[src/rtl/net_pkg.sv]
// rtl/net_pkg.sv - shared frame geometry and assembler state types
package net_pkg;

  localparam int unsigned IMG_W      = 20;
  localparam int unsigned IMG_H      = 20;
  localparam int unsigned NET_INPUTS = IMG_W * IMG_H;
  localparam int unsigned PIX_W      = 8;
  localparam int unsigned CNT_W      = $clog2(NET_INPUTS);

  typedef logic [NET_INPUTS-1:0] net_vec_t;

  typedef enum logic [0:0] {S_FILL, S_SYNC} asm_state_t;

endpackage

[src/rtl/net_input_assembler.sv]
// rtl/net_input_assembler.sv - binarizes a raster pixel stream into one frame vector per image,
// double-buffered: assembly fills while the previous frame waits on the output register.
module net_input_assembler
  import net_pkg::*;
#(
  parameter int unsigned THRESH = 128
) (
  input  logic             clk_i,
  input  logic             rst_ni,
  input  logic             pix_valid_i,
  output logic             pix_ready_o,
  input  logic [PIX_W-1:0] pix_data_i,
  input  logic             pix_last_i,
  output logic             net_valid_o,
  input  logic             net_ready_i,
  output net_vec_t         net_vec_o,
  output logic             frame_err_o,
  output logic [15:0]      frame_cnt_o
);

  localparam logic [CNT_W-1:0] LAST_IDX = CNT_W'(NET_INPUTS - 1);

  asm_state_t       state_q, state_d;
  logic [CNT_W-1:0] pix_cnt_q, pix_cnt_d;
  net_vec_t         asm_q, asm_d;
  net_vec_t         vec_q, vec_d;
  logic             valid_q, valid_d;
  logic             err_q, err_d;
  logic [15:0]      frame_cnt_q, frame_cnt_d;

  logic last_slot;
  logic pix_bit;
  logic pix_acc;
  logic take;

  always_comb begin
    last_slot   = (pix_cnt_q == LAST_IDX);
    pix_bit     = (pix_data_i >= PIX_W'(THRESH));
    take        = valid_q & net_ready_i;
    // Only the completing beat has to wait for the output register to free up.
    pix_ready_o = rst_ni & ((state_q == S_SYNC) | ~(last_slot & valid_q & ~net_ready_i));
    pix_acc     = pix_valid_i & pix_ready_o;

    state_d     = state_q;
    pix_cnt_d   = pix_cnt_q;
    asm_d       = asm_q;
    vec_d       = vec_q;
    valid_d     = valid_q;
    err_d       = 1'b0;
    frame_cnt_d = frame_cnt_q;

    if (take) begin
      valid_d     = 1'b0;
      frame_cnt_d = frame_cnt_q + 16'd1;
    end

    if (pix_acc) begin
      if (state_q == S_SYNC) begin
        if (pix_last_i) begin
          state_d   = S_FILL;
          pix_cnt_d = '0;
        end
      end else begin
        asm_d[pix_cnt_q] = pix_bit;
        if (pix_last_i) begin
          if (last_slot) begin
            vec_d   = asm_d;
            valid_d = 1'b1;
          end else begin
            err_d = 1'b1;
          end
          pix_cnt_d = '0;
          asm_d     = '0;
        end else if (last_slot) begin
          err_d     = 1'b1;
          state_d   = S_SYNC;
          pix_cnt_d = '0;
          asm_d     = '0;
        end else begin
          pix_cnt_d = pix_cnt_q + CNT_W'(1);
        end
      end
    end
  end

  always_ff @(posedge clk_i or negedge rst_ni) begin
    if (!rst_ni) begin
      state_q     <= S_FILL;
      pix_cnt_q   <= '0;
      asm_q       <= '0;
      vec_q       <= '0;
      valid_q     <= 1'b0;
      err_q       <= 1'b0;
      frame_cnt_q <= '0;
    end else begin
      state_q     <= state_d;
      pix_cnt_q   <= pix_cnt_d;
      asm_q       <= asm_d;
      vec_q       <= vec_d;
      valid_q     <= valid_d;
      err_q       <= err_d;
      frame_cnt_q <= frame_cnt_d;
    end
  end

  assign net_valid_o = valid_q;
  assign net_vec_o   = vec_q;
  assign frame_err_o = err_q;
  assign frame_cnt_o = frame_cnt_q;

endmodule
[config.mk]
export PLATFORM = ihp-sg13g2
export DESIGN_NAME = net_input_assembler
export DESIGN_NICKNAME = d
export VERILOG_FILES = /design/src/rtl/net_pkg.sv /design/src/rtl/net_input_assembler.sv
export SDC_FILE = /design/constraint.sdc
export NUM_CORES = 2
export LEC_CHECK = 0
export BUFFER_PORTS_ARGS = -buffer_cell sg13g2_buf_2
export CORE_ASPECT_RATIO = 0.8
export CORE_MARGIN = 24
export CORE_UTILIZATION = 33
export DETAILED_ROUTE_END_ITERATION = 10
export PLACE_DENSITY = 0.46
export SYNTH_ARGS = -nofsm -noshare
export SYNTH_HDL_FRONTEND = slang
export SYNTH_SLANG_ARGS = --single-unit
[constraint.sdc]
create_clock -name clk_i -period 2.45 [get_ports clk_i]
set_input_delay 0.1225 -clock clk_i [delete_from_list [all_inputs] [get_ports clk_i]]
set_output_delay 0.1225 -clock clk_i [all_outputs]
set_load 0.05 [all_outputs]
[ihp-sg13g2_excerpts/config.mk]
# Excerpt of ihp-sg13g2/config.mk
# The design's config.mk overrides what is set with ?=.
export DONT_USE_CELLS += \
sg13g2_lgcp_1 \
sg13g2_sighold \
sg13g2_slgcp_1 \
sg13g2_dfrbp_2
export CORE_MARGIN ?= 17.5
export PLACE_DENSITY ?= 0.65
export MIN_ROUTING_LAYER    ?= Metal2
export MAX_ROUTING_LAYER    ?= Metal5
[ihp-sg13g2_excerpts/tech.lef]
# Excerpt of ihp-sg13g2/lef/sg13g2_tech.lef
LAYER Metal2
  TYPE ROUTING ;
  DIRECTION VERTICAL ;
  PITCH 0.48 ;
  WIDTH 0.20 ;
END Metal2
LAYER Metal3
  TYPE ROUTING ;
  DIRECTION HORIZONTAL ;
  PITCH 0.42 ;
  WIDTH 0.20 ;
END Metal3
LAYER Metal4
  TYPE ROUTING ;
  DIRECTION VERTICAL ;
  PITCH 0.48 ;
  WIDTH 0.20 ;
END Metal4
LAYER Metal5
  TYPE ROUTING ;
  DIRECTION HORIZONTAL ;
  PITCH 0.42 ;
  WIDTH 0.20 ;
END Metal5
# Excerpt of ihp-sg13g2/lef/sg13g2_stdcell.lef
SITE CoreSite
  CLASS CORE ;
  SIZE 0.48 BY 3.78 ;
END CoreSite
[ihp-sg13g2_excerpts/setRC.tcl]
# Excerpt of ihp-sg13g2/setRC.tcl
# Resistance in kohm and capacitance in pF, per um of wire. Final timing uses extracted values instead.
set_layer_rc -layer Metal2 -resistance 2.53519E-03 -capacitance 1.69121E-04
set_layer_rc -layer Metal3 -resistance 1.54329E-03 -capacitance 1.82832E-04
set_layer_rc -layer Metal4 -resistance 6.31424E-04 -capacitance 1.66454E-04
set_layer_rc -layer Metal5 -resistance 6.84051E-04 -capacitance 8.57431E-05
set_wire_rc -signal -resistance 2.07259E-03 -capacitance 1.73072E-04
set_wire_rc -clock -resistance 2.48603E-03 -capacitance 1.44812E-04
[ihp-sg13g2_excerpts/cells.lib]
/* An excerpt, not the whole library; the values are those that the flow read. It holds, for a
   selection of cell families, the type with the most instances after synthesis. Some cells of the
   worst setup path after synthesis are included. Some of that path's arcs have their delay table,
   with only the index points near the path's slews and loads. Where several tables fit an arc's
   edges, the slowest sets its delay; tables that set no delay on this path are left out. Everything
   else is left out. */
/* ihp-sg13g2/lib/sg13g2_stdcell_typ_1p20V_25C.lib */
library (sg13g2_stdcell_typ_1p20V_25C) {
  delay_model : table_lookup;
  capacitive_load_unit (1,pf);
  leakage_power_unit : "1pW";
  time_unit : "1ns";
  voltage_unit : "1V";
  nom_temperature : 25;
  nom_voltage : 1.2;
  operating_conditions (sg13g2_stdcell_typ_1p20V_25C) {
    process : 1;
    temperature : 25;
    voltage : 1.2;
  }
  lu_table_template (TIMING_DELAY_7x7ds1) {
    variable_1 : input_net_transition;
    variable_2 : total_output_net_capacitance;
  }
  cell (sg13g2_and4_1) {
    area : 14.5152;
    pin (X) {
      direction : "output";
      function : "(A*B*C*D)";
      max_capacitance : 0.3;
      timing () {
        related_pin : "C";
        timing_sense : positive_unate;
        timing_type : combinational;
        cell_rise (TIMING_DELAY_7x7ds1) {
          index_1 ("0.174, 0.3294");
          index_2 ("0.001, 0.0234");
          values ( \
            "0.185561, 0.270213", \
            "0.219531, 0.307341" \
          );
        }
      }
    }
    pin (A) {
      direction : "input";
      capacitance : 0.00236977;
    }
    pin (B) {
      direction : "input";
      capacitance : 0.00249579;
    }
    pin (C) {
      direction : "input";
      capacitance : 0.00249119;
    }
    pin (D) {
      direction : "input";
      capacitance : 0.00249915;
    }
  }
  cell (sg13g2_buf_1) {
    area : 7.2576;
    pin (X) {
      direction : "output";
      function : "A";
      max_capacitance : 0.3;
      timing () {
        related_pin : "A";
        timing_sense : positive_unate;
        timing_type : combinational;
        cell_rise (TIMING_DELAY_7x7ds1) {
          index_1 ("0.0186, 0.0966");
          index_2 ("0.001, 0.0234");
          values ( \
            "0.0497009, 0.115315", \
            "0.0829743, 0.149228" \
          );
        }
        cell_fall (TIMING_DELAY_7x7ds1) {
          index_1 ("0.0186, 0.0966");
          index_2 ("0.001, 0.0234, 0.039");
          values ( \
            "0.0526983, 0.107891, 0.142774", \
            "0.0854813, 0.142136, 0.177085" \
          );
        }
      }
    }
    pin (A) {
      direction : "input";
      capacitance : 0.00226339;
    }
  }
  cell (sg13g2_dfrbpq_1) {
    area : 48.9888;
    cell_leakage_power : 510.516;
    pin (Q) {
      direction : "output";
      function : "IQ";
      max_capacitance : 0.3;
      timing () {
        related_pin : "CLK";
        timing_sense : non_unate;
        timing_type : rising_edge;
        cell_rise (TIMING_DELAY_7x7ds1) {
          index_1 ("0.0186, 0.0966");
          index_2 ("0.0234, 0.039, 0.0648, 0.108");
          values ( \
            "0.221556, 0.264872, 0.336742, 0.456284", \
            "0.259702, 0.303134, 0.374646, 0.494267" \
          );
        }
      }
    }
    pin (CLK) {
      direction : "input";
      capacitance : 0.00276968;
    }
    pin (D) {
      direction : "input";
      capacitance : 0.00141962;
    }
    pin (RESET_B) {
      direction : "input";
      capacitance : 0.00508666;
    }
    ff (IQ,IQN) {
      clear : "RESET_B'";
      clocked_on : "CLK";
      next_state : "D";
    }
  }
  cell (sg13g2_mux2_1) {
    area : 18.144;
    cell_leakage_power : 246.339;
    pin (X) {
      direction : "output";
      function : "(!S*A0)+(S*A1)";
      max_capacitance : 0.3;
    }
    pin (A0) {
      direction : "input";
      capacitance : 0.00278055;
    }
    pin (A1) {
      direction : "input";
      capacitance : 0.00288461;
    }
    pin (S) {
      direction : "input";
      capacitance : 0.00505031;
    }
  }
  cell (sg13g2_nand4_1) {
    area : 10.8864;
    pin (Y) {
      direction : "output";
      function : "!(A*B*C*D)";
      max_capacitance : 0.3;
      timing () {
        related_pin : "D";
        timing_sense : negative_unate;
        timing_type : combinational;
        cell_fall (TIMING_DELAY_7x7ds1) {
          index_1 ("0.0186, 0.0966, 0.174");
          index_2 ("0.001, 0.0234, 0.039");
          values ( \
            "0.0829563, 0.26089, 0.383439", \
            "0.108794, 0.289985, 0.412895", \
            "0.1265, 0.313436, 0.436884" \
          );
        }
      }
    }
    pin (A) {
      direction : "input";
      capacitance : 0.00287103;
    }
    pin (B) {
      direction : "input";
      capacitance : 0.00301034;
    }
    pin (C) {
      direction : "input";
      capacitance : 0.00302907;
    }
    pin (D) {
      direction : "input";
      capacitance : 0.00299934;
    }
  }
  cell (sg13g2_nor2_1) {
    area : 7.2576;
    cell_leakage_power : 82.9235;
    pin (Y) {
      direction : "output";
      function : "!(A+B)";
      max_capacitance : 0.3;
    }
    pin (A) {
      direction : "input";
      capacitance : 0.00304068;
    }
    pin (B) {
      direction : "input";
      capacitance : 0.00291906;
    }
  }
  cell (sg13g2_nor3_2) {
    area : 16.3296;
    pin (Y) {
      direction : "output";
      function : "!(A+B+C)";
      max_capacitance : 0.6;
      timing () {
        related_pin : "A";
        timing_sense : negative_unate;
        timing_type : combinational;
        cell_rise (TIMING_DELAY_7x7ds1) {
          index_1 ("0.0186, 0.0966");
          index_2 ("0.001, 0.0468");
          values ( \
            "0.0698204, 0.274513", \
            "0.0948904, 0.301871" \
          );
        }
      }
    }
    pin (A) {
      direction : "input";
      capacitance : 0.00575969;
    }
    pin (B) {
      direction : "input";
      capacitance : 0.0057518;
    }
    pin (C) {
      direction : "input";
      capacitance : 0.00557185;
    }
  }
  cell (sg13g2_o21ai_1) {
    area : 9.072;
    cell_leakage_power : 126.64;
    pin (Y) {
      direction : "output";
      function : "!((A1+A2)*B1)";
      max_capacitance : 0.3;
    }
    pin (A1) {
      direction : "input";
      capacitance : 0.00337155;
    }
    pin (A2) {
      direction : "input";
      capacitance : 0.0033406;
    }
    pin (B1) {
      direction : "input";
      capacitance : 0.00320963;
    }
  }
  cell (sg13g2_xnor2_1) {
    area : 14.5152;
    pin (Y) {
      direction : "output";
      function : "!(A^B)";
      max_capacitance : 0.3;
      timing () {
        related_pin : "B";
        timing_sense : positive_unate;
        timing_type : combinational;
        when : "A";
        cell_fall (TIMING_DELAY_7x7ds1) {
          index_1 ("0.0966, 0.174, 0.3294");
          index_2 ("0.001, 0.0234");
          values ( \
            "0.103958, 0.197621", \
            "0.124748, 0.219568", \
            "0.154555, 0.252014" \
          );
        }
      }
    }
    pin (A) {
      direction : "input";
      capacitance : 0.00562179;
    }
    pin (B) {
      direction : "input";
      capacitance : 0.00508831;
    }
  }
}
# ---- Word level (Yosys, flattened, before mapping)
# Cells that the tools add are included.
dict set report word_totals {
  elab_cells 49
  out_inout_bits 419
  inputBits 13
  register_bits 828
}
dict set report op_classes {
  n_reduce_logical 4
  add_sub_neg 2
  n_lt_le_gt_ge 3
  n_mux 22
  bitwise_logic 9
  eq_ne 2
}
# cell n
set ops {}
lappend ops {{two-way mux 400 bit} 2}
lappend ops {{bitwise mux 400 bit} 1}
lappend ops {{two-way mux 9 bit} 4}
lappend ops {{adder 16 x 1 -> 16 bit, second input constant} 1}
lappend ops {{two-way mux 1 bit} 14}
lappend ops {{< comparator 9 x 10 -> 1 bit, second input constant} 1}
lappend ops {{adder 9 x 1 -> 9 bit, second input constant} 1}
lappend ops {{demux 1 bit (select 9 bit)} 1}
lappend ops {{equality test 9 bit, second input constant} 1}
lappend ops {{>= comparator 9 x 1 -> 1 bit, second input constant} 1}
lappend ops {{>= comparator 8 bit, second input constant} 1}
lappend ops {{bitwise AND 1 bit} 5}
lappend ops {{AND reduction 2 bit} 2}
lappend ops {{AND reduction 4 bit} 1}
lappend ops {{inverter 1 bit} 3}
lappend ops {{!= test 2 bit, second input constant} 1}
lappend ops {{logical AND 1 bit} 1}
lappend ops {{OR 1 bit} 1}

# ---- Depth between registers and ports, before layout
dict set report depth {
  word_depth 8
  ltp_mapped 12
  ltp_nobuf 5
}

# ---- Worst setup path before layout
# OpenSTA, ideal clock, no wires.
dict set report synth_path {
  kind {register to register}
  start {reg valid_q (netlist: net_valid_o)}
  end {reg frame_cnt_q[15] (netlist: frame_cnt_o[15])}
  slack_ps 1060
  n_path_buf 2
  arrival_time_ps 1261
  t_required_ps 2321
  stages_incl_launch_ff 8
  setup_time_ps 129
  cell_sequence {dfrbpq_1 and4_1 buf_1 nand4_1 buf_1 nor3_2 nand4_1 xnor2_1}
}
dict set report synth_between {
  elab_chain_cells 1
}
# element line
set synth_lines {}
lappend synth_lines {{from (decl)} net_input_assembler.sv:27} ;# logic valid_q, valid_d;
lappend synth_lines {{from (signal assigned)} net_input_assembler.sv:100} ;# valid_q <= valid_d;
lappend synth_lines {{bitwise AND 1 bit} net_input_assembler.sv:39} ;# take = valid_q & net_ready_i;
lappend synth_lines {{to (signal assigned)} net_input_assembler.sv:102} ;# frame_cnt_q <= frame_cnt_d;
lappend synth_lines {{to (decl)} net_input_assembler.sv:29} ;# logic [15:0] frame_cnt_q, frame_cnt_d;
# No other way between the ends.
# A chain may end at the register's enable or synchronous reset.

# ---- Final worst setup path
dict set report layout_path {
  start {in rst_ni}
  end {reg asm_q[66]}
}
dict set report layout_between {
  elab_chain_cells 3
}
# element line
set layout_lines {}
lappend layout_lines {{from (decl)} net_input_assembler.sv:9} ;# input logic rst_ni,
lappend layout_lines {{bitwise AND 1 bit} net_input_assembler.sv:41} ;# pix_ready_o = rst_ni & ((state_q == S_SYNC) | ~(last_slot & valid_q & ~net_ready_i));
lappend layout_lines {{bitwise AND 1 bit} net_input_assembler.sv:42} ;# pix_acc = pix_valid_i & pix_ready_o;
lappend layout_lines {{AND reduction 2 bit (no line)} --}
lappend layout_lines {{to (signal assigned)} net_input_assembler.sv:98} ;# asm_q <= asm_d;
lappend layout_lines {{to (decl)} net_input_assembler.sv:25} ;# net_vec_t asm_q, asm_d;
# No other way between the ends.

# ---- Cells and area after synthesis, for the excerpt's cell types
# cell_type n area_um2
set synth_cell_usage {}
lappend synth_cell_usage {dfrbpq_1 828 40562.7}
lappend synth_cell_usage {mux2_1 791 14351.9}
lappend synth_cell_usage {o21ai_1 412 3737.7}
lappend synth_cell_usage {nor2_1 231 1676.5}
lappend synth_cell_usage {buf_1 72 522.5}
lappend synth_cell_usage {xnor2_1 15 217.7}
lappend synth_cell_usage {nand4_1 12 130.6}
lappend synth_cell_usage {nor3_2 9 147.0}
lappend synth_cell_usage {and4_1 2 29.0}
lappend synth_cell_usage {{other types (25)} 1624 17398.2}
lappend synth_cell_usage {total 3996 78773.9}

# ---- Worst setup path after synthesis, arc by arc
# OpenSTA, ideal clock, no wires.
dict set report synth_launch {
  kind {register to register}
  launch_clock_arrival_ns 0.0000
}
# cell_type pins edge_in_out input_slew_ns output_load_pF arc_delay_ns
set synth_arcs {}
lappend synth_arcs {dfrbpq_1 CLK->Q rise->rise 0.0000 0.0617 0.3191}
lappend synth_arcs {and4_1 C->X rise->rise 0.2567 0.0023 0.2086}
lappend synth_arcs {buf_1 A->X rise->rise 0.0420 0.0145 0.0994}
lappend synth_arcs {nand4_1 D->Y rise->fall 0.0690 0.0022 0.1096}
lappend synth_arcs {buf_1 A->X fall->fall 0.0939 0.0140 0.1171}
lappend synth_arcs {nor3_2 A->Y fall->rise 0.0536 0.0145 0.1419}
lappend synth_arcs {nand4_1 D->Y rise->fall 0.1415 0.0051 0.1526}
lappend synth_arcs {xnor2_1 B->Y fall->fall 0.1216 0.0014 0.1125}
dict set report synth_capture {
  arrival_time_ns 1.2608
  t_required_ns 2.3208
  slack_ns 1.0601
}

==> impl_metrics.json <==
{
  "die-area_um2": 288000,
  "netlist_area_um2": 78800,
  "period_share": 0.903,
  "routedWlPerCell_um": 39.6,
  "fp.dieH_um": 485,
  "clock-root-buffer": "buf_16",
  "hold_viol": 0,
  "instances_no_fill": 4826,
  "ctsResizeCount": 0,
  "ios": 432,
  "seq_area_frac_synth": 0.515,
  "htreeDepth": 4,
  "grt_usage": 0.0837,
  "tritoncts": "done",
  "cp-end-kind": "flip-flop",
  "min_period_ps": 2210,
  "critical_path_class": "input port to flip-flop",
  "antenna_cells": 0,
  "final-seq-area_um2": 40600,
  "dp.cells": 4691,
  "tap_cells": 0,
  "worst_hold_slack_ps": 270,
  "arrival_ps": 2480,
  "core-area_um2": 235000,
  "fin_util": 0.373,
  "clkSlewWorstSetupHoldPaths_ps": 30,
  "io_buffers": 424,
  "setup_viol": 0,
  "clk_latency_ps": 390,
  "crit_required_ps": 2720,
  "antenna_found_initial": 1,
  "cts_sinks": 828,
  "dpl.hpwl_um": 147000,
  "rsz0062_at_grt": "false",
  "worst_clock_skew_ps": 11.4,
  "drt_wl_total_um": 191000,
  "ys.flop_type": "dfrbpq_1",
  "gr-total-overflow": 0,
  "grt_pass1_wl_um": 273000,
  "violations": "fanout limit",
  "maxSlewHeadroom": 0.697,
  "ys_ff_latch": 828,
  "outcome": "finished with violations",
  "power-per-cell-area_nw_per_um2": 357,
  "cts_buffer_depth": 3,
  "hp-class": "flip-flop to flip-flop",
  "multi_input_area_um2": 31200,
  "min_from": "asm_q[399]$_DFFE_PN0P_",
  "first_global_vias": 33000,
  "place_congestion": 0.505,
  "drtIter0Drc": 1349,
  "drv_slew": 0,
  "ir_drop_v": 0.00592,
  "fp-row-count": 114,
  "die_w_um": 594,
  "leakage_nw": 9750,
  "yosys_warnings": 1,
  "cts-buffers-inserted": 121,
  "startpoint_type": "input port",
  "grt_max_degree": 17,
  "drv_cap": 0,
  "first_pass_iters": 4,
  "n_fill_cell": 14600,
  "synth_cells": 3996,
  "drive_gt1_frac": 0.149,
  "ant_nets": 0,
  "worstReg2RegStart": "pix_cnt_q[5]$_DFFE_PN0P_",
  "drv_fanout": 1,
  "setup_tns_ps": 0,
  "via_count": 30600,
  "drc": 0,
  "cts_setup_buffers": 0,
  "max_freq_ghz": 0.452,
  "initial_core_util": 0.335,
  "setup.worst_path.start": "rst_ni",
  "avgSynthCellArea_um2": 19.7,
  "final_nets": 4832,
  "synth_cell_type_count": 34,
  "vias_per_cell": 6.35,
  "worstPathMaxFanout": 8,
  "syn_nets": 4009,
  "area_delta_synth_final_pct": 11.6,
  "max_slew.worst_pin.slew_ps": 759
}
## state kept, by name, indices dropped and copies added, names as in the netlist
| signal | flops |
|---|---|
| asm_q | 400 |
| frame_cnt_o | 16 |
| frame_err_o | 1 |
| net_valid_o | 1 |
| net_vec_o | 400 |
| pix_cnt_q | 9 |
| state_q | 1 |
## routing by layer
metal / vias to the layer above / part of all wire / wire length, um / global-route usage
Metal3: 285 / 0.47 / 90100 / 0.144
Metal4: 0 / 0.0086 / 1650 / 0
Metal5: - / 0 / 0 / 0
Metal1: 15800 / - / - / -
Metal2: 14600 / 0.52 / 99200 / 0.195
## worst max-delay path, stage by stage
cell           delay, ps
dlygate4sd3_1        400
buf_2                150
nand2_1              200
nor2_1               110
nor2b_1              630
buf_2                290
buf_2                140
buf_1                190
o21ai_1               90
a21o_1               130
## power breakdown
group	internal, mW	switching (mW)
clock network	7.64	4.24
logic	0.254	0.867
registers	18.3	0.0120
## synth_stat cells (3+ instances only)
cell type,number,area (um^2)
dfrbpq_1,828,40600
mux2_1,791,14400
o21ai_1,412,3740
nor2_1,231,1680
or2_1,220,2000
a21o_1,216,2740
and2_1,210,1910
inv_1,200,1090
nand2_1,183,1330
a21oi_1,178,1610
buf_4,125,1810
buf_8,112,2640
buf_1,72,523
buf_2,62,562
a21oi_2,28,406
nand2_2,26,283
xnor2_1,15,218
nand3_1,12,109
nand4_1,12,131
buf_16,9,408
nand2b_1,9,81.6
nor3_2,9,147
nor4_1,6,65.3
nor2_2,5,54.4
or3_1,5,63.5
nand3b_1,4,50.8
nor3_1,3,27.2
xor2_1,3,43.5
## layout by cell type (no fill, tap or decap), types with 3 or more instances in the layout
cell / n
or2_1: 220
buf_8: 15
buf_4: 21
dlygate4sd3_1: 5
a21oi_2: 28
xor2_1: 3
buf_2: 483
nand2b_1: 9
nand2_2: 26
nor3_1: 3
dfrbpq_1: 828
nor2_2: 5
a21oi_1: 178
and2_1: 210
nand4_1: 12
buf_16: 130
o21ai_1: 412
nand3b_1: 4
mux2_1: 791
nor3_2: 9
nor2_1: 231
or3_1: 5
nand2_1: 183
xnor2_1: 15
nand3_1: 12
a21o_1: 216
inv_1: 200
buf_1: 555
nor4_1: 6
## area by class of cell
cell class	instances	area share
multi-input combinational	2588	0.355
timing repair buffer	1080	0.105
clock buffer	129	0.0666
clock inverter	1	0.000124
sequential	828	0.462
inverter	200	0.0124
## final timing paths
| check | end | slack, ps | cells after the start |
|---|---|---|---|
| setup / recovery | asm_q[66]$_DFFE_PN0P_ | 240 | 10 |
| hold / removal | asm_q[399]$_DFFE_PN0P_ | 270 | 1 |
| setup reg to reg | asm_q[66]$_DFFE_PN0P_ | 360 | 8 |
| hold reg to reg | asm_q[399]$_DFFE_PN0P_ | 270 | 1 |
| max in group asynchronous | asm_q[168]$_DFFE_PN0P_ | 380 | 9 |
| min in group asynchronous | asm_q[399]$_DFFE_PN0P_ | 410 | 2 |
## stage by stage
step	area, um^2	power [mW]	worst slack [ps]
after floorplan	78800	19.2	1060
after global placement	81900	19.6	339
after detailed placement	81900	19.6	195
after CTS	87900	31.5	289
after global routing	87900	32.1	136
final	87900	31.4	238
## cell families (layout without fill, tap and decap cells)
kind of cell    after synthesis  in the layout  share of synthesized area
buf+inv                     580           1410                     0.0893
simple gates                943            943                      0.102
compound gates              836            836                      0.108
xor+xnor                     18             18                    0.00332
mux                         791            791                      0.182
flops                       828            828                      0.515
## what timing repair did
item | 4_1_cts | 5_1_grt
endpoints found under the hold margin | 8 | 1
endpoints found under the setup margin | 0 | 0
hold buffers | 4 | 1
Power figures use the tool's default switching activity.
